### config.mk
export PLATFORM = ihp-sg13g2
export DESIGN_NAME = clf_stream_wrapper
export DESIGN_NICKNAME = d
export VERILOG_FILES = /design/src/rtl/clf_stream_pkg.sv /design/src/rtl/feature_slot_reg.sv /design/src/rtl/clf_stream_wrapper.sv
export SDC_FILE = /design/constraint.sdc
export NUM_CORES = 1
export LEC_CHECK = 0
export BUFFER_PORTS_ARGS = -buffer_cell sg13g2_buf_2
export CORE_MARGIN = 18
export CORE_UTILIZATION = 24
export DETAILED_ROUTE_END_ITERATION = 7
export HOLD_SLACK_MARGIN = 0.08
export PLACE_DENSITY = 0.42
export SYNTH_ARGS = -nofsm -noshare
export SYNTH_HDL_FRONTEND = slang
export SYNTH_SLANG_ARGS = --single-unit
### constraint.sdc
create_clock -name clk -period 1.35 [get_ports clk]
set_clock_uncertainty 0.1 [all_clocks]
set_input_delay 0.27 -clock clk [delete_from_list [all_inputs] [get_ports clk]]
set_output_delay 0.27 -clock clk [all_outputs]
set_load 0.005 [all_outputs]
### src/rtl/clf_stream_pkg.sv
// Shared types and width helpers for the printed-MLP stream wrapper.
package clf_stream_pkg;

    typedef enum logic [1:0] {
        LOAD   = 2'd0,
        SETTLE = 2'd1,
        HOLD   = 2'd2
    } clf_state_t;

    // Index widths stay at least one bit so a single-feature build still elaborates.
    function automatic int unsigned idx_width(input int unsigned n);
        return (n > 1) ? $clog2(n) : 1;
    endfunction

    function automatic int unsigned scnt_width(input int unsigned s);
        return $clog2(s) + 1;
    endfunction

    localparam int unsigned NUM_A_DEF         = 11;
    localparam int unsigned SETTLE_CYCLES_DEF = 4;
    localparam int unsigned IDX_W             = idx_width(NUM_A_DEF);
    localparam int unsigned SCNT_W            = scnt_width(SETTLE_CYCLES_DEF);

endpackage

### src/rtl/feature_slot_reg.sv
// Feature slot array: one register per feature, indexed write and an optional
// zero-fill of every slot above the written index in the same cycle.
module feature_slot_reg
    import clf_stream_pkg::*;
#(
    parameter int unsigned NUM_A   = 11,
    parameter int unsigned WIDTH_A = 4,
    parameter int unsigned IDX_BITS = idx_width(NUM_A)
) (
    input  logic                       clk,
    input  logic                       rst_n,
    input  logic                       wr_en,
    input  logic [IDX_BITS-1:0]        wr_idx,
    input  logic [WIDTH_A-1:0]         wr_data,
    input  logic                       zero_fill,
    output logic [NUM_A*WIDTH_A-1:0]   slots
);

    generate
        for (genvar gi = 0; gi < NUM_A; gi++) begin : g_slot
            logic [WIDTH_A-1:0] slot_q;
            logic [WIDTH_A-1:0] slot_d;

            always_comb begin
                slot_d = slot_q;
                if (wr_en && (wr_idx == IDX_BITS'(gi))) begin
                    slot_d = wr_data;
                end else if (wr_en && zero_fill && (IDX_BITS'(gi) > wr_idx)) begin
                    slot_d = '0;
                end
            end

            always_ff @(posedge clk or negedge rst_n) begin
                if (!rst_n) begin
                    slot_q <= '0;
                end else begin
                    slot_q <= slot_d;
                end
            end

            assign slots[(gi+1)*WIDTH_A-1 : gi*WIDTH_A] = slot_q;
        end
    endgenerate

endmodule

### src/rtl/clf_stream_wrapper.sv
// Serial-feature front end for the combinational classifier: load, hold the
// packed inputs for a settle window, then present the captured result.
module clf_stream_wrapper
    import clf_stream_pkg::*;
#(
    parameter int unsigned WIDTH_A       = 4,
    parameter int unsigned NUM_A         = 11,
    parameter int unsigned OUTWIDTH      = 21,
    parameter int unsigned SETTLE_CYCLES = 4,
    parameter int unsigned CNT_W         = 16
) (
    input  logic                       clk,
    input  logic                       rst_n,
    input  logic                       feat_valid,
    output logic                       feat_ready,
    input  logic [WIDTH_A-1:0]         feat_data,
    input  logic                       feat_last,
    output logic [NUM_A*WIDTH_A-1:0]   clf_inp,
    input  logic [OUTWIDTH-1:0]        clf_out,
    output logic                       res_valid,
    input  logic                       res_ready,
    output logic [OUTWIDTH-1:0]        res_data,
    output logic                       res_err,
    output logic [CNT_W-1:0]           sample_cnt
);

    localparam int unsigned IDX_BITS  = idx_width(NUM_A);
    localparam int unsigned SCNT_BITS = scnt_width(SETTLE_CYCLES);

    clf_state_t            state_q, state_d;
    logic [IDX_BITS-1:0]   idx_q, idx_d;
    logic [SCNT_BITS-1:0]  scnt_q, scnt_d;
    logic                  err_q, err_d;
    logic                  feat_ready_q, feat_ready_d;
    logic                  res_valid_q, res_valid_d;
    logic [OUTWIDTH-1:0]   res_data_q, res_data_d;
    logic                  res_err_q, res_err_d;
    logic [CNT_W-1:0]      sample_cnt_q, sample_cnt_d;

    logic                  wr_en;
    logic                  zero_fill;
    logic                  last_slot;

    assign last_slot = (idx_q == IDX_BITS'(NUM_A - 1));

    always_comb begin
        state_d      = state_q;
        idx_d        = idx_q;
        scnt_d       = scnt_q;
        err_d        = err_q;
        res_valid_d  = res_valid_q;
        res_data_d   = res_data_q;
        res_err_d    = res_err_q;
        sample_cnt_d = sample_cnt_q;
        wr_en        = 1'b0;
        zero_fill    = 1'b0;

        case (state_q)
            LOAD: begin
                if (feat_valid && feat_ready_q) begin
                    wr_en = 1'b1;
                    if (last_slot || feat_last) begin
                        state_d = SETTLE;
                        scnt_d  = SCNT_BITS'(SETTLE_CYCLES - 1);
                        // Short frame blanks the unused tail; long frame just flags it.
                        if (!last_slot) begin
                            zero_fill = 1'b1;
                            err_d     = 1'b1;
                        end else if (!feat_last) begin
                            err_d     = 1'b1;
                        end
                    end else begin
                        idx_d = idx_q + 1'b1;
                    end
                end
            end
            SETTLE: begin
                if (scnt_q == '0) begin
                    res_data_d  = clf_out;
                    res_err_d   = err_q;
                    res_valid_d = 1'b1;
                    state_d     = HOLD;
                end else begin
                    scnt_d = scnt_q - 1'b1;
                end
            end
            HOLD: begin
                if (res_ready) begin
                    res_valid_d  = 1'b0;
                    sample_cnt_d = sample_cnt_q + 1'b1;
                    idx_d        = '0;
                    err_d        = 1'b0;
                    scnt_d       = SCNT_BITS'(SETTLE_CYCLES - 1);
                    state_d      = LOAD;
                end
            end
            default: begin
                state_d = LOAD;
            end
        endcase

        feat_ready_d = (state_d == LOAD);
    end

    always_ff @(posedge clk or negedge rst_n) begin
        if (!rst_n) begin
            state_q      <= LOAD;
            idx_q        <= '0;
            scnt_q       <= SCNT_BITS'(SETTLE_CYCLES - 1);
            err_q        <= 1'b0;
            feat_ready_q <= 1'b1;
            res_valid_q  <= 1'b0;
            res_data_q   <= '0;
            res_err_q    <= 1'b0;
            sample_cnt_q <= '0;
        end else begin
            state_q      <= state_d;
            idx_q        <= idx_d;
            scnt_q       <= scnt_d;
            err_q        <= err_d;
            feat_ready_q <= feat_ready_d;
            res_valid_q  <= res_valid_d;
            res_data_q   <= res_data_d;
            res_err_q    <= res_err_d;
            sample_cnt_q <= sample_cnt_d;
        end
    end

    feature_slot_reg #(
        .NUM_A    (NUM_A),
        .WIDTH_A  (WIDTH_A),
        .IDX_BITS (IDX_BITS)
    ) u_slots (
        .clk       (clk),
        .rst_n     (rst_n),
        .wr_en     (wr_en),
        .wr_idx    (idx_q),
        .wr_data   (feat_data),
        .zero_fill (zero_fill),
        .slots     (clf_inp)
    );

    assign feat_ready = feat_ready_q;
    assign res_valid  = res_valid_q;
    assign res_data   = res_data_q;
    assign res_err    = res_err_q;
    assign sample_cnt = sample_cnt_q;

endmodule

==> Word-level counts from Yosys, hierarchy flattened <==
Cells that the tools add are included.
{ "op_classes": {"reduce_logical": 47, "n_eq_ne": 19, "n_lt_le_gt_ge": 10, "n_mux": 48, "addsub": 3} }
{ "op_table": {"columns": ["operator", "n"], "rows": [
  ["4-bit two-way mux", 23],
  ["2-bit nonzero test", 12],
  ["1-bit logical AND", 23],
  ["16-bit by 1-bit adder with 16-bit output, second input constant", 1],
  ["4-bit by 3-bit equality test with 1-bit output, second input constant", 4],
  ["3-bit by 4-bit greater-than comparator with 1-bit output, first input constant", 4],
  ["4-bit equality test, second input constant", 3],
  ["4-bit greater-than comparator, first input constant", 3],
  ["1-bit two-way mux", 12],
  ["3-bit two-way mux", 4],
  ["2-bit != test, second input constant", 6],
  ["5-bit AND reduction", 2],
  ["3-bit case mux with 3 select lines", 1],
  ["4-bit by 2-bit equality test with 1-bit output, second input constant", 2],
  ["2-bit by 4-bit greater-than comparator with 1-bit output, first input constant", 2],
  ["2-bit two-way mux", 4],
  ["4-bit case mux with 2 select lines", 1],
  ["2-bit case mux with 3 select lines", 1],
  ["4-bit by 1-bit adder with 4-bit output, second input constant", 1],
  ["4-bit by 1-bit equality test with 1-bit output, second input constant", 1],
  ["1-bit by 4-bit greater-than comparator with 1-bit output, first input constant", 1],
  ["2-bit logical NOT", 2],
  ["4-bit logical NOT", 1],
  ["1-bit case mux with 2 select lines", 2],
  ["10 further kinds", 11]
]} }
{ "word_totals": {"out_inout_bits": 84, "inputBits": 30, "ff_bits": 94, "wordCells": 147} }

==> Depth between registers and ports, before layout <==
Gate-level depths: netlist of run 1.
{ "logic_depth": {"depth_word": 9, "mapped_depth": 7, "depth_no_buf": 4} }

==> Hierarchy <==
A second synthesis of run 1 with hierarchy kept.
{ "unflattened": {"hier_cells": 374, "area_unflattened_um2": 7627.1} }
{ "modules_own_cells": {"columns": ["module", "seq_area_each_um2", "area_each_um2", "cells_each", "instances"], "rows": [
  ["clf_stream_wrapper", 2449.4, 3939.0, 174, 1],
  ["feature_slot_reg", 2155.5, 3688.1, 200, 1]
]} }

==> Least setup slack after synthesis of run 1 <==
No wires, ideal clock.
{ "synth_timing": {"path_kind": "register to register", "startpoint": "register state_q[0]", "endpoint": "register sample_cnt_q[11], in the netlist sample_cnt[11]", "n_path_buf": 1, "path_stages_with_launch": 6, "path_slack_ns": 0.055, "setup_ns": 0.123, "required_ns": 1.127, "synth_period_minus_slack_ns": 1.295, "t_arrival_ns": 1.073, "cell_sequence": "dfrbpq_1 buf_16 nand3b_1 nor4_2 nand4_1 xnor2_1"} }
{ "synth_via": {"elab_chain_len": 2} }
{ "synth_lines": {"columns": ["element", "line", "rtl"], "rows": [
  ["from (decl)", "clf_stream_wrapper.sv:30", "clf_state_t state_q, state_d;"],
  ["from (signal assigned)", "clf_stream_wrapper.sv:117", "state_q <= state_d;"],
  ["2-bit equality test", "clf_stream_wrapper.sv:58", "case (state_q)"],
  ["2-bit AND reduction (no line)", null, null],
  ["to (signal assigned)", "clf_stream_wrapper.sv:125", "sample_cnt_q <= sample_cnt_d;"],
  ["to (decl)", "clf_stream_wrapper.sv:38", "logic [CNT_W-1:0] sample_cnt_q, sample_cnt_d;"]
]} }
Every way passes these cells.
A chain may end at the register's enable or synchronous reset.

==> Final worst setup path of run 1 <==
{ "layout_timing": {"startpoint": "register state_q[1]", "endpoint": "register u_slots.g_slot[4].slot_q[1]"} }
{ "layout_via": {"elab_chain_len": 5, "word_cells_on_any_way": 8, "classes_between": "3 x mux; 5 x reduce/logical"} }
{ "layout_lines": {"columns": ["element", "line", "rtl"], "rows": [
  ["2-bit logical NOT *", "clf_stream_wrapper.sv:58", null],
  ["1-bit two-way mux", "clf_stream_wrapper.sv:58", null],
  ["1-bit logical AND", null, null],
  ["1-bit logical AND", "feature_slot_reg.sv:28", "end else if (wr_en && zero_fill && (IDX_BITS'(gi) > wr_idx)) begin"],
  ["2-bit nonzero test (no line)", null, null],
  ["to (signal assigned)", "feature_slot_reg.sv:37", "slot_q <= slot_d;"],
  ["to (decl)", "feature_slot_reg.sv:21", "logic [WIDTH_A-1:0] slot_q;"]
]} }
Every way passes the cells marked *; elsewhere a longest branch is shown, timed or not.

==> results_tabular.tex, run 1 <==
\begin{tabular}{lr}
\hline
Metric & Value \\
\hline
\multicolumn{2}{l}{\textbf{Status}} \\
Outcome & complete, but fails checks \\
Violated checks & fanout limit \\
\multicolumn{2}{l}{\textbf{Clocking}} \\
Clock transition time at the flip-flop clock pins of the worst setup and hold paths & approximately 0.03 ns \\
Root buffer selected by CTS & buf\_8 \\
Htree depth & 4 \\
TritonCTS clock tree & built \\
Number of clock sinks seen by CTS & between 90 and 100 \\
Clock latency of the later-clocked register in the worst-skew pair & $\sim$0.30 ns \\
Bufs on Longest Clock Path & 2 \\
Number of CTS-inserted buffers & 17 \\
\multicolumn{2}{l}{\textbf{GRT}} \\
Routing usage on Metal4 & 0\% \\
First-pass GRT wire length & about 27000 µm \\
Metal2 usage & around an eighth \\
Initial antenna violation count & 0 \\
Peak-usage layer in the global routing report & Metal2 \\
Grt ovf & 0 \\
Vias in the first global route & around 3800 \\
GR Util Metal3 & between 8 and 9\% \\
Combined global-route utilization of all metal layers & 5.29\% \\
Largest net degree at the start of global routing & 17 \\
\multicolumn{2}{l}{\textbf{Floorplan}} \\
I/O pin total & $\sim$110 \\
Area of the core region & 0.0317 mm² \\
Core Rows & between 40 and 50 \\
Initial standard-cell utilization of the core & about a quarter \\
Number of well taps & 0 \\
Die area & 0.0463 mm² \\
Die Y & roughly 220 µm \\
X dimension of the die & approximately 220 µm \\
\multicolumn{2}{l}{\textbf{Placement}} \\
Port Buf Inserts & around 110 \\
Placer's final routability congestion estimate & about 0.50 \\
Dpl hpwl & 14000 µm \\
\multicolumn{2}{l}{\textbf{Drt}} \\
Metal2 wire length & approximately 9500 µm \\
Vias after detailed routing & between 3000 and 4000 \\
Total DRC errors in the routed layout & 0 \\
Routed Metal3 length & about 8200 µm \\
Metal4 routed wirelength & 114 µm \\
Sum of routed wire length over all layers & 17800 µm \\
Remaining antenna violation count & 0 \\
First-pass iteration count of the detailed router & 4 \\
DRC marker count from the first detailed-route iteration & between 60 and 70 \\
Mean routed wirelength per cell & 29.9 µm \\
Via density & approximately 5.7 \\
\multicolumn{2}{l}{\textbf{Cells and area}} \\
Fraction of final layout cells with drive strength greater than 1 & between 20\% and 30\% \\
Area taken by flip-flops and latches & about 0.0046 mm² \\
Post-layout net count & 624 \\
Area used by multi-input combinational logic & 0.00267 mm² \\
Area growth from synthesis to final layout & 33.1\% \\
Number of antenna repair diodes & 0 \\
Total of fill cells in the finished design & around 2100 \\
\multicolumn{2}{l}{\textbf{Setup path}} \\
Startpoint kind of the worst setup timing path & flip-flop \\
RR Startpoint & state\_q[1] \\
Worst R2R Setup Slack & 0.12 ns \\
Cells traversed along the worst timing path & or2\_1, nor4\_2, buf\_1, and3\_1, a21o\_1 \\
Data arrival at the endpoint of the critical path & 1.31 ns \\
Standard cell with the maximum stage delay on the critical path & dfrbpq\_1 \\
Worst reg2reg path depth & 5 \\
RR Endpoint & u\_slots.g\_slot[4].slot\_q[1] \\
Highest fanout seen on the critical path & 8 \\
Max incr delay on CP & around 0.22 ns \\
Required time of the critical path & between 1 and 1.5 ns \\
Startpoint-to-endpoint class of the critical path & reg -> reg \\
CP endpoint kind & flip-flop \\
\multicolumn{2}{l}{\textbf{Pwr}} \\
Power per standard cell area & 1060 mW/mm² \\
Worst IR Drop VDD & 17700 µV \\
Leakage power figure & approximately 1400 nW \\
Total power draw & roughly 11 mW \\
\multicolumn{2}{l}{\textbf{Hold path}} \\
Classification of the worst-slack hold path & in -> async \\
\multicolumn{2}{l}{\textbf{Synth}} \\
Distinct cell type count of the synthesized netlist & 30 \\
Number of synthesized register bits & 94 \\
Syn nets & about 430 \\
Count of mapped cells out of synthesis & 396 \\
Netlist area before placement & 0.00770 mm² \\
Number of warnings reported in the yosys synthesis log & 1 \\
Average cell area after synthesis & slightly below 20 µm² \\
Sequential area share after synthesis & about 60\% \\
\multicolumn{2}{l}{\textbf{Timing}} \\
Period utilization & between 90\% and 100\% \\
Measured slew at the worst slew-check pin & around 0.25 ns \\
Final setup viols & 0 \\
Max transition margin & 89.9\% \\
Final hold violations & 0 \\
Setup repair after global routing missed its margin & no \\
Time the worst path needs with I/O delays and setup & 1.23 ns \\
Fmax & between 800 and 900 MHz \\
Final Max Slew Viols & 0 \\
Accumulated negative setup slack & 0 ns \\
Max-fanout violation count & 1 \\
\multicolumn{2}{l}{\textbf{Run}} \\
Max cap viols & 0 \\
\hline
\end{tabular}
-- state kept, by name, summed over array words and instances (netlist names), 2 cells and up --
signal and cells:
u_slots.g_slot.slot_q 44, sample_cnt 16, res_data 21, state_q 2
idx_q 4, scnt_q 3
-- final cells by class --
class                   count  share of cell area (%)
clock buffers              17                    7.31
repair buffers            199                    19.3
multi-input cells         240                    26.1
clock inverters             2                   0.106
flip-flops and latches     94                    44.9
inverters                  42                    2.23
-- synth_stat cells --
cell type / instances / area [µm²]
a21o_1: 12 / 152
a21oi_1: 10 / 90.7
a221oi_1: 1 / 14.5
a22oi_1: 6 / 65.1
and2_1: 4 / 36.3
and3_1: 9 / 114
and4_1: 2 / 29.0
buf_1: 14 / 102
buf_16: 1 / 45.4
buf_2: 4 / 36.3
buf_8: 1 / 23.6
dfrbpq_1: 94 / 4600
inv_1: 42 / 229
mux2_1: 27 / 490
nand2_1: 23 / 167
nand2b_1: 2 / 18.1
nand3_1: 33 / 299
nand3b_1: 2 / 25.4
nand4_1: 15 / 163
nor2_1: 13 / 94.3
nor2b_1: 8 / 72.6
nor3_1: 4 / 36.3
nor3_2: 3 / 49.0
nor4_1: 1 / 10.9
nor4_2: 3 / 65.3
o21ai_1: 42 / 381
or2_1: 1 / 9.07
or3_1: 1 / 12.7
xnor2_1: 15 / 218
xor2_1: 3 / 43.5
-- cells by family after synthesis --
group / share of synthesized area (%)
xor gates and xnor gates: 3.39
muxes: 6.36
AOI/OAI and AO/OA: 9.14
and+or+nand+nor: 15.6
DFF: 59.8
buffers and inverters: 5.66
-- power breakdown --
| part | internal (mW) | switching (mW) |
|---|---|---|
| sequential | 5.15 | 0.385 |
| combinational | 1.37 | 1.29 |
| clock | 1.78 | 0.848 |
-- worst max-delay path by stage --
stage                           from                           to  slack, ns  depth (start not counted)
final                     state_q[1]  u_slots.g_slot[4].slot_q[1]       0.12                          5
after global placement    feat_valid  u_slots.g_slot[7].slot_q[1]       0.05                          7
after global routing      state_q[1]  u_slots.g_slot[3].slot_q[3]       0.02                          6
after CTS                 state_q[1]               sample_cnt[15]       0.07                          6
after detailed placement  feat_valid  u_slots.g_slot[7].slot_q[1]       0.03                          7
after floorplan           state_q[0]               sample_cnt[11]       0.05                          5
-- layer usage --
metal	up-vias	part of all wire [%]
Metal5	-	0
Metal2	1560	53
Metal1	1832	-
Metal3	22	46
Metal4	0	0.64
-- critical path, delay by kind of cell (launching register included) --
kind / cells / cell delay (ns)
simple gates: 3 / 0.53
flops: 1 / 0.22
buf+inv: 1 / 0.19
compound gates: 1 / 0.07
-- layout by cell type (no fill, tap or decap) --
| cell | netlist | layout |
|---|---|---|
| nand4_1 | 15 | 15 |
| nor3_2 | 3 | 4 |
| o21ai_1 | 42 | 42 |
| xnor2_1 | 15 | 15 |
| nand2b_1 | 2 | 1 |
| nand3_1 | 33 | 33 |
| nor4_1 | 1 | 1 |
| nand2_1 | 23 | 23 |
| buf_2 | 4 | 126 |
| a22oi_1 | 6 | 6 |
| inv_1 | 42 | 44 |
| nor2_2 | 0 | 1 |
| or3_1 | 1 | 1 |
| and2_1 | 4 | 4 |
| nor2_1 | 13 | 12 |
| nor4_2 | 3 | 3 |
| or2_1 | 1 | 1 |
| a21o_1 | 12 | 12 |
| a21oi_1 | 10 | 10 |
| buf_1 | 14 | 45 |
| and4_1 | 2 | 2 |
| xor2_1 | 3 | 3 |
| buf_16 | 1 | 16 |
| nor2b_1 | 8 | 8 |
| nand3b_1 | 2 | 2 |
| dfrbpq_1 | 94 | 94 |
| buf_8 | 1 | 8 |
| dlygate4sd3_1 | 0 | 21 |
| nand2b_2 | 0 | 1 |
| mux2_1 | 27 | 27 |
| a221oi_1 | 1 | 1 |
| and3_1 | 9 | 9 |
| nor3_1 | 4 | 3 |
-- per-stage QoR --
step / hold WS [ns] / instances / worst slack [ns] / util [%] / cell area [µm²]
floorplan: 0.168 / 396 / 0.0546 / - / 7700
global placement: 0.180 / 554 / 0.0513 / 28.8 / 9120
detailed placement: 0.178 / 554 / 0.0256 / 28.8 / 9120
CTS: 0.116 / 594 / 0.0713 / 32.2 / 10200
global route: 0.102 / 594 / 0.0152 / 32.3 / 10200
finish: 0.120 / 594 / 0.121 / 32.3 / 10200
-- timing repair --
action / in CTS / in global routing
endpoints found under the hold margin: 21 / 0
resized for setup: 0 / 5
endpoints found under the setup margin: 0 / 11
hold buffers: 21 / 0
setup buffers: 0 / 0
(Power assumes the default switching activity.)
==> inputs of run 2 (changes only) <==
--- a/config.mk
+++ b/config.mk
@@ -10,7 +10,7 @@
 export CORE_UTILIZATION = 24
 export DETAILED_ROUTE_END_ITERATION = 7
 export HOLD_SLACK_MARGIN = 0.08
-export PLACE_DENSITY = 0.42
+export PLACE_DENSITY = 0.51
 export SYNTH_ARGS = -nofsm -noshare
 export SYNTH_HDL_FRONTEND = slang
 export SYNTH_SLANG_ARGS = --single-unit
==> constraint.sdc (replaced) <==
create_clock -name clk -period 1.3 [get_ports clk]
set_clock_uncertainty 0.1 [all_clocks]
set_input_delay 0.26 -clock clk [delete_from_list [all_inputs] [get_ports clk]]
set_output_delay 0.26 -clock clk [all_outputs]
set_load 0.005 [all_outputs]
==> run 2 against run 1 <==
Effect of this change:
- the flow still finishes with violations (fanout limit)
- worst hold slack worse by 0.011 ns
- count of clock-buffer cells in the layout unchanged
- clock power up 3%
- worst setup slack worse by 0.043 ns
- fmax up 0.58%
- global-route usage down 0.13 points
- cell count up 1.3%
- highest routed layer unchanged
- combinational power up 6%
- sequential power up 4.2%
- largest cell class unchanged
- die area unchanged
==> results_tabular.tex, run 2 (synthesized netlist as in run 1, its figures left out) <==
\begin{tabular}{lr}
\hline
Metric & Value \\
\hline
\multicolumn{2}{l}{\textbf{Timing}} \\
Fmax & 818 MHz (+0.58\%) \\
Setup repair after global routing missed its margin & no \\
Final hold violations & 0 (unchanged) \\
Worst hold slack across all endpoints & 0.109 ns (-0.0113 ns) \\
Time the worst path needs with I/O delays and setup & 1.22 ns (-0.00712 ns) \\
Final setup viols & 0 (unchanged) \\
Accumulated negative setup slack & 0 ns (unchanged) \\
Measured slew at the worst slew-check pin & 0.279 ns (+0.0248 ns) \\
Max-fanout violation count & 1 (unchanged) \\
Final Max Slew Viols & 0 (unchanged) \\
Period utilization & 94.0\% (+3.0 points) \\
Max transition margin & 88.9\% (-0.99 points) \\
\multicolumn{2}{l}{\textbf{Floorplan}} \\
X dimension of the die & 215 µm (unchanged) \\
Number of well taps & 0 (unchanged) \\
I/O pin total & 114 (unchanged) \\
Core Rows & 47 (unchanged) \\
Area of the core region & 0.0317 mm² (unchanged) \\
Die area & 0.0463 mm² (unchanged) \\
Initial standard-cell utilization of the core & 24.3\% (unchanged) \\
Die Y & 215 µm (unchanged) \\
\multicolumn{2}{l}{\textbf{Drt}} \\
Metal2 wire length & 9720 µm (+2.4\%) \\
DRC marker count from the first detailed-route iteration & 237 (+260\%) \\
Vias after detailed routing & 3510 (+2.8\%) \\
Metal4 routed wirelength & 166 µm (+46\%) \\
First-pass iteration count of the detailed router & 4 (unchanged) \\
Via density & 5.83 (+1.4\%) \\
Mean routed wirelength per cell & 29.1 µm (-2.6\%) \\
Routed Metal3 length & 7650 µm (-6.2\%) \\
Sum of routed wire length over all layers & 17500 µm (-1.3\%) \\
Remaining antenna violation count & 0 (unchanged) \\
Total DRC errors in the routed layout & 0 (unchanged) \\
\multicolumn{2}{l}{\textbf{Setup path}} \\
Cell seen most often among critical-path stages & buf\_1 \\
Launching element of the worst setup path & idx\_q[1] \\
Required time of the critical path & 1.37 ns (-0.06 ns) \\
RR Startpoint & idx\_q[1] \\
Max incr delay on CP & 0.23 ns (about the same) \\
Kind of cell adding the most delay to the critical path & buffers and inverters \\
Highest fanout seen on the critical path & 8 (unchanged) \\
Data arrival at the endpoint of the critical path & 1.29 ns (-0.02 ns) \\
CP endpoint kind & flip-flop \\
Cells traversed along the worst timing path & buf\_1, and2\_1, buf\_1, nand3\_1, o21ai\_1 \\
Startpoint kind of the worst setup timing path & flip-flop \\
Startpoint-to-endpoint class of the critical path & reg -> reg \\
Standard cell with the maximum stage delay on the critical path & and2\_1 \\
Worst Path Buf+Inv & 2 (+1) \\
\multicolumn{2}{l}{\textbf{Run}} \\
Max cap viols & 0 (unchanged) \\
\multicolumn{2}{l}{\textbf{Clocking}} \\
TritonCTS clock tree & built \\
Number of clock sinks seen by CTS & 94 (unchanged) \\
Clock transition time at the flip-flop clock pins of the worst setup and hold paths & 0.03 ns (about the same) \\
Clock latency of the later-clocked register in the worst-skew pair & 0.30 ns (about the same) \\
Htree depth & 4 (unchanged) \\
Bufs on Longest Clock Path & 2 (unchanged) \\
Number of CTS-inserted buffers & 17 (unchanged) \\
Root buffer selected by CTS & buf\_8 \\
\multicolumn{2}{l}{\textbf{Cells and area}} \\
Number of antenna repair diodes & 0 (unchanged) \\
Top reg by flops & u\_slots.g\_slot.slot\_q \\
Area growth from synthesis to final layout & 34.0\% \\
Post-layout net count & 632 (+1.3\%) \\
Most used cells in the layout excluding fill and tap cells & buf\_2, dfrbpq\_1, buf\_1 \\
Commonest non-fill, non-tap cell in the layout & buf\_2 \\
Total of fill cells in the finished design & 2059 (-1.2\%) \\
Area taken by flip-flops and latches & 0.00460 mm² (unchanged) \\
Max reg flops & 44 (unchanged) \\
Fraction of final layout cells with drive strength greater than 1 & 27.2\% (+0.47 points) \\
Final design instance area without fill & 0.0103 mm² (+0.67\%) \\
Area used by multi-input combinational logic & 0.00266 mm² (-0.48\%) \\
\multicolumn{2}{l}{\textbf{Hold path}} \\
Classification of the worst-slack hold path & in -> async \\
\multicolumn{2}{l}{\textbf{GRT}} \\
Vias in the first global route & 3786 (-1.1\%) \\
Initial antenna violation count & 0 (unchanged) \\
First-pass GRT wire length & 26500 µm (-2.8\%) \\
Largest net degree at the start of global routing & 17 (unchanged) \\
Combined global-route utilization of all metal layers & 5.16\% (-0.13 points) \\
Grt ovf & 0 (unchanged) \\
\multicolumn{2}{l}{\textbf{Status}} \\
Violated checks & fanout limit \\
Outcome & complete, but fails checks \\
\multicolumn{2}{l}{\textbf{Placement}} \\
Placer's final routability congestion estimate & 0.543 (+8.8\%) \\
Dpl hpwl & 13800 µm (-1.5\%) \\
Total cell area at the placement stage & 0.00917 mm² (+0.56\%) \\
Port Buf Inserts & 113 (unchanged) \\
\multicolumn{2}{l}{\textbf{Pwr}} \\
Total power draw & 11.3 mW (+4.5\%) \\
Net Switching & 2.65 mW (+5.1\%) \\
Worst IR Drop VDD & 15800 µV (-11\%) \\
Power per standard cell area & 1100 mW/mm² (+3.8\%) \\
Fraction of power consumed by sequential logic & 51.0\% (-0.2 points) \\
Net switching fraction of the power & 23.4\% (+0.13 points) \\
Leakage power figure & 1410 nW (+0.16\%) \\
Pint & 8.65 mW (+4.3\%) \\
Clock network fraction of design power & 24.1\% (-0.2 points) \\
Logic gate share of total power & 24.9\% (+0.4 points) \\
\hline
\end{tabular}
-- run 2: worst reg2reg max path: stages (launching register included) --
cell and delay, ns:
dfrbpq_1 0.21, buf_1 0.19, and2_1 0.23, buf_1 0.20, nand3_1 0.12, o21ai_1 0.05
-- run 2: path summary, 6_finish.rpt --
kind	end	slack, ns	depth (start not counted)
worst min-delay path	sample_cnt[8]	0.11	1
worst max-delay path	u_slots.g_slot[3].slot_q[2]	0.08	5
worst max register to register	u_slots.g_slot[3].slot_q[2]	0.08	5
worst min register to register	sample_cnt[15]	0.18	1
max in group asynchronous	u_slots.g_slot[1].slot_q[2]	0.61	3
min in group clk	u_slots.g_slot[10].slot_q[3]	0.11	3
-- run 2: layout make-up --
cell class	instances	share of cell area, %
Clock buffer	17	7.26
Clock inverter	2	0.106
Inverter	42	2.22
Multi-Input combinational cell	240	25.8
Sequential cell	94	44.6
Timing Repair Buffer	207	20.0
-- run 2: layer usage --
layer	track usage, %	vias up	part of all wire (%)
Metal5	0	-	0
Metal4	0	0	0.95
Metal3	8.41	42	44
Metal2	12.6	1620	55
Metal1	-	1848	-
-- run 2: metrics by stage --
stage | util, % | std cells | worst slack [ns]
2_1_floorplan | - | 396 | 0.00461
3_3_place_gp | 28.9 | 559 | 0.0226
3_5_place_dp | 28.9 | 559 | 0.00584
4_1_cts | 32.4 | 600 | 0.0553
5_1_grt | 32.5 | 602 | 0.000414
6_report | 32.5 | 602 | 0.0779
-- run 2: what timing repair did --
item / in CTS / in global routing
setup buffers: 0 / 2
setup endpoints to repair: 0 / 11
hold buffers: 22 / 0
gates resized for setup: 0 / 2
endpoints found under the hold margin: 23 / 0
-- run 2: power groups by stage --
stage	combinational [mW]	clock [mW]	sequential, mW
detailed placement	2.79	0	5.80
global placement	2.75	0	5.78
CTS	2.83	2.77	5.77
floorplan	1.50	0	5.71
finish	2.82	2.72	5.76
global route	3.13	2.88	5.87
==> inputs of run 3 (changes only) <==
--- a/config.mk
+++ b/config.mk
@@ -11,6 +11,7 @@
 export DETAILED_ROUTE_END_ITERATION = 7
 export HOLD_SLACK_MARGIN = 0.08
 export PLACE_DENSITY = 0.51
+export REMOVE_ABC_BUFFERS = 1
 export SYNTH_ARGS = -nofsm -noshare
 export SYNTH_HDL_FRONTEND = slang
 export SYNTH_SLANG_ARGS = --single-unit
==> run 3 against run 2 <==
Effect of this change:
- the run still ends with fanout limit unresolved
- cell count up 0.17%
- sequential share of layout area up 0.063 points
- register-to-register slack about the same
- global-route usage about the same
- flip-flop and latch count unchanged
- fmax down 0.56%
- critical path depth up 2
- sequential power about the same
- cell area down 0.14%
- utilization about the same
- largest cell class unchanged
- largest power group unchanged
==> results_tabular.tex, run 3 (synthesized netlist as in run 1, its figures left out) <==
\begin{tabular}{lr}
\hline
Metric & Value \\
\hline
\multicolumn{2}{l}{\textbf{Status}} \\
Outcome & complete, but fails checks \\
Violated checks & fanout limit \\
\multicolumn{2}{l}{\textbf{Drt}} \\
Remaining antenna violation count & 0 (unchanged) \\
Metal4 routed wirelength & 310 µm (+87\%) \\
DRC marker count from the first detailed-route iteration & 172 (-27\%) \\
Via density & 5.77 (-1.1\%) \\
Mean routed wirelength per cell & 29.2 µm (+0.31\%) \\
Metal2 wire length & 9930 µm (+2.2\%) \\
Routed Metal3 length & 7360 µm (-3.8\%) \\
Sum of routed wire length over all layers & 17600 µm (+0.48\%) \\
Uppermost metal layer occupied by signal nets & Metal5 \\
First-pass iteration count of the detailed router & 4 (unchanged) \\
Vias after detailed routing & 3478 (-0.91\%) \\
Total DRC errors in the routed layout & 0 (unchanged) \\
\multicolumn{2}{l}{\textbf{Setup path}} \\
Startpoint-to-endpoint class of the critical path & reg -> reg \\
Worst reg2reg path depth & 7 (+2) \\
Data arrival at the endpoint of the critical path & 1.30 ns (about the same) \\
CP endpoint kind & flip-flop \\
Startpoint kind of the worst setup timing path & flip-flop \\
Required time of the critical path & 1.37 ns (about the same) \\
Highest fanout seen on the critical path & 5 (-3) \\
\multicolumn{2}{l}{\textbf{Timing}} \\
Max-fanout violation count & 1 (unchanged) \\
Setup repair after global routing missed its margin & yes \\
Final hold violations & 0 (unchanged) \\
Accumulated negative setup slack & 0 ns (unchanged) \\
Final setup viols & 0 (unchanged) \\
Measured slew at the worst slew-check pin & 0.229 ns (-0.0501 ns) \\
Time the worst path needs with I/O delays and setup & 1.23 ns (+0.00688 ns) \\
Final Max Slew Viols & 0 (unchanged) \\
Period utilization & 94.5\% (+0.53 points) \\
Fmax & 814 MHz (-0.56\%) \\
Max transition margin & 90.9\% (+2.0 points) \\
\multicolumn{2}{l}{\textbf{Cells and area}} \\
Commonest non-fill, non-tap cell in the layout & buf\_2 \\
Number of antenna repair diodes & 0 (unchanged) \\
Post-layout net count & 633 (+0.16\%) \\
Most used cells in the layout excluding fill and tap cells & buf\_2, dfrbpq\_1, buf\_1 \\
Core occupancy in the finished layout & 32.5\% (-0.046 points) \\
Area growth from synthesis to final layout & 33.8\% \\
Fraction of final layout cells with drive strength greater than 1 & 26.4\% (-0.87 points) \\
Max reg flops & 44 (unchanged) \\
Top reg by flops & u\_slots.g\_slot.slot\_q \\
Finished Layout Cells & 603 (+0.17\%) \\
\multicolumn{2}{l}{\textbf{GRT}} \\
Grt ovf & 0 (unchanged) \\
Combined global-route utilization of all metal layers & 5.18\% (+0.021 points) \\
First-pass GRT wire length & 26700 µm (+0.85\%) \\
Vias in the first global route & 3704 (-2.2\%) \\
Initial antenna violation count & 0 (unchanged) \\
Largest net degree at the start of global routing & 17 (unchanged) \\
\multicolumn{2}{l}{\textbf{Placement}} \\
Port Buf Inserts & 113 (unchanged) \\
Placer's final routability congestion estimate & 0.495 (-8.9\%) \\
Dpl hpwl & 13900 µm (+0.85\%) \\
Cell count after placement & 561 (+0.36\%) \\
\multicolumn{2}{l}{\textbf{Run}} \\
Max cap viols & 0 (unchanged) \\
\multicolumn{2}{l}{\textbf{Floorplan}} \\
Number of well taps & 0 (unchanged) \\
Core Rows & 47 (unchanged) \\
Die area & 0.0463 mm² (unchanged) \\
Area of the core region & 0.0317 mm² (unchanged) \\
Initial standard-cell utilization of the core & 24.3\% (unchanged) \\
I/O pin total & 114 (unchanged) \\
X dimension of the die & 215 µm (unchanged) \\
Die Y & 215 µm (unchanged) \\
\multicolumn{2}{l}{\textbf{Clocking}} \\
Clock transition time at the flip-flop clock pins of the worst setup and hold paths & 0.03 ns (about the same) \\
Number of clock sinks seen by CTS & 94 (unchanged) \\
TritonCTS clock tree & built \\
Bufs on Longest Clock Path & 2 (unchanged) \\
Number of CTS-inserted buffers & 17 (unchanged) \\
Htree depth & 4 (unchanged) \\
Clock latency of the later-clocked register in the worst-skew pair & 0.29 ns (about the same) \\
Root buffer selected by CTS & buf\_8 \\
\multicolumn{2}{l}{\textbf{Hold path}} \\
Worst hold stages & 3 \\
Classification of the worst-slack hold path & in -> reg \\
\multicolumn{2}{l}{\textbf{Pwr}} \\
Pint & 8.65 mW (about the same) \\
Net switching fraction of the power & 23.3\% (-0.11 points) \\
Fraction of power consumed by sequential logic & 50.9\% (about the same) \\
Logic gate share of total power & 25.1\% (+0.2 points) \\
Power per standard cell area & 1100 mW/mm² (about the same) \\
Clock network fraction of design power & 24.0\% (about the same) \\
Leakage power figure & 1400 nW (-0.31\%) \\
Worst IR Drop VDD & 14100 µV (-10\%) \\
Net Switching & 2.63 mW (-0.62\%) \\
\hline
\end{tabular}
run 3: cell count changes in the layout (fill, tap and decap cells not counted), sizes merged:
cell and change:
buf +2, dlygate4sd3 -1
run 3: cell type report:
class	instances	area (µm²)
Multi-Input combinational cell	240	2670
Sequential cell	94	4600
Clock inverter	2	10.9
Clock buffer	17	749
Fill cell	2074	21400
Timing Repair Buffer	208	2040
Inverter	42	229
run 3: critical path, cell delays in order (launching register included):
cell,delay [ns]
dfrbpq_1,0.21
buf_2,0.11
nor2_1,0.10
buf_1,0.14
and4_1,0.21
buf_1,0.12
nand2_1,0.07
o21ai_1,0.04
run 3: what timing repair did:
| item | in CTS | in global routing |
|---|---|---|
| hold endpoints to repair | 21 | 0 |
| pin swaps | 1 | 3 |
| cloned | 0 | 0 |
| setup buffers | 1 | 1 |
| gates resized for setup | 0 | 4 |
| setup endpoints to repair | 2 | 15 |
| hold buffers | 21 | 0 |
run 3: power by group through the flow:
stage / registers [mW] / clock network [mW] / logic (mW)
after CTS: 5.77 / 2.79 / 2.86
after detailed placement: 5.78 / 0 / 2.82
final: 5.74 / 2.71 / 2.83
after global placement: 5.77 / 0 / 2.76
after floorplan: 5.78 / 0 / 1.25
after global routing: 5.85 / 2.90 / 3.13
run 3: per-stage QoR:
| stage | setup WS (ns) | instance area (µm²) | hold slack [ns] | total power, mW |
|---|---|---|---|---|
| final | 0.0711 | 10300 | 0.121 | 11.3 |
| after global routing | -0.0173 | 10300 | 0.113 | 11.9 |
| after CTS | 0.0547 | 10300 | 0.107 | 11.4 |
| after detailed placement | -0.0806 | 9160 | 0.181 | 8.61 |
| after global placement | -0.00134 | 9160 | 0.170 | 8.53 |
| after floorplan | -0.218 | 7490 | 0.168 | 7.04 |
run 3: path summary, 6_finish.rpt:
| kind | startpoint | to | slack, ns |
|---|---|---|---|
| setup / recovery | state_q[1] | u_slots.g_slot[8].slot_q[3] | 0.07 |
| hold reg to reg | sample_cnt[15] | sample_cnt[15] | 0.18 |
| setup reg to reg | state_q[1] | u_slots.g_slot[8].slot_q[3] | 0.07 |
| hold / removal | feat_data[0] | u_slots.g_slot[3].slot_q[0] | 0.12 |
| min in group asynchronous | rst_n | res_data[9] | 0.21 |
| max in group asynchronous | rst_n | u_slots.g_slot[7].slot_q[3] | 0.58 |
run 3: per-layer routing:
layer,GRT usage (%),up-vias
Metal1,-,1853
Metal4,0.0479,2
Metal2,13.2,1571
Metal5,0,-
Metal3,8.03,52
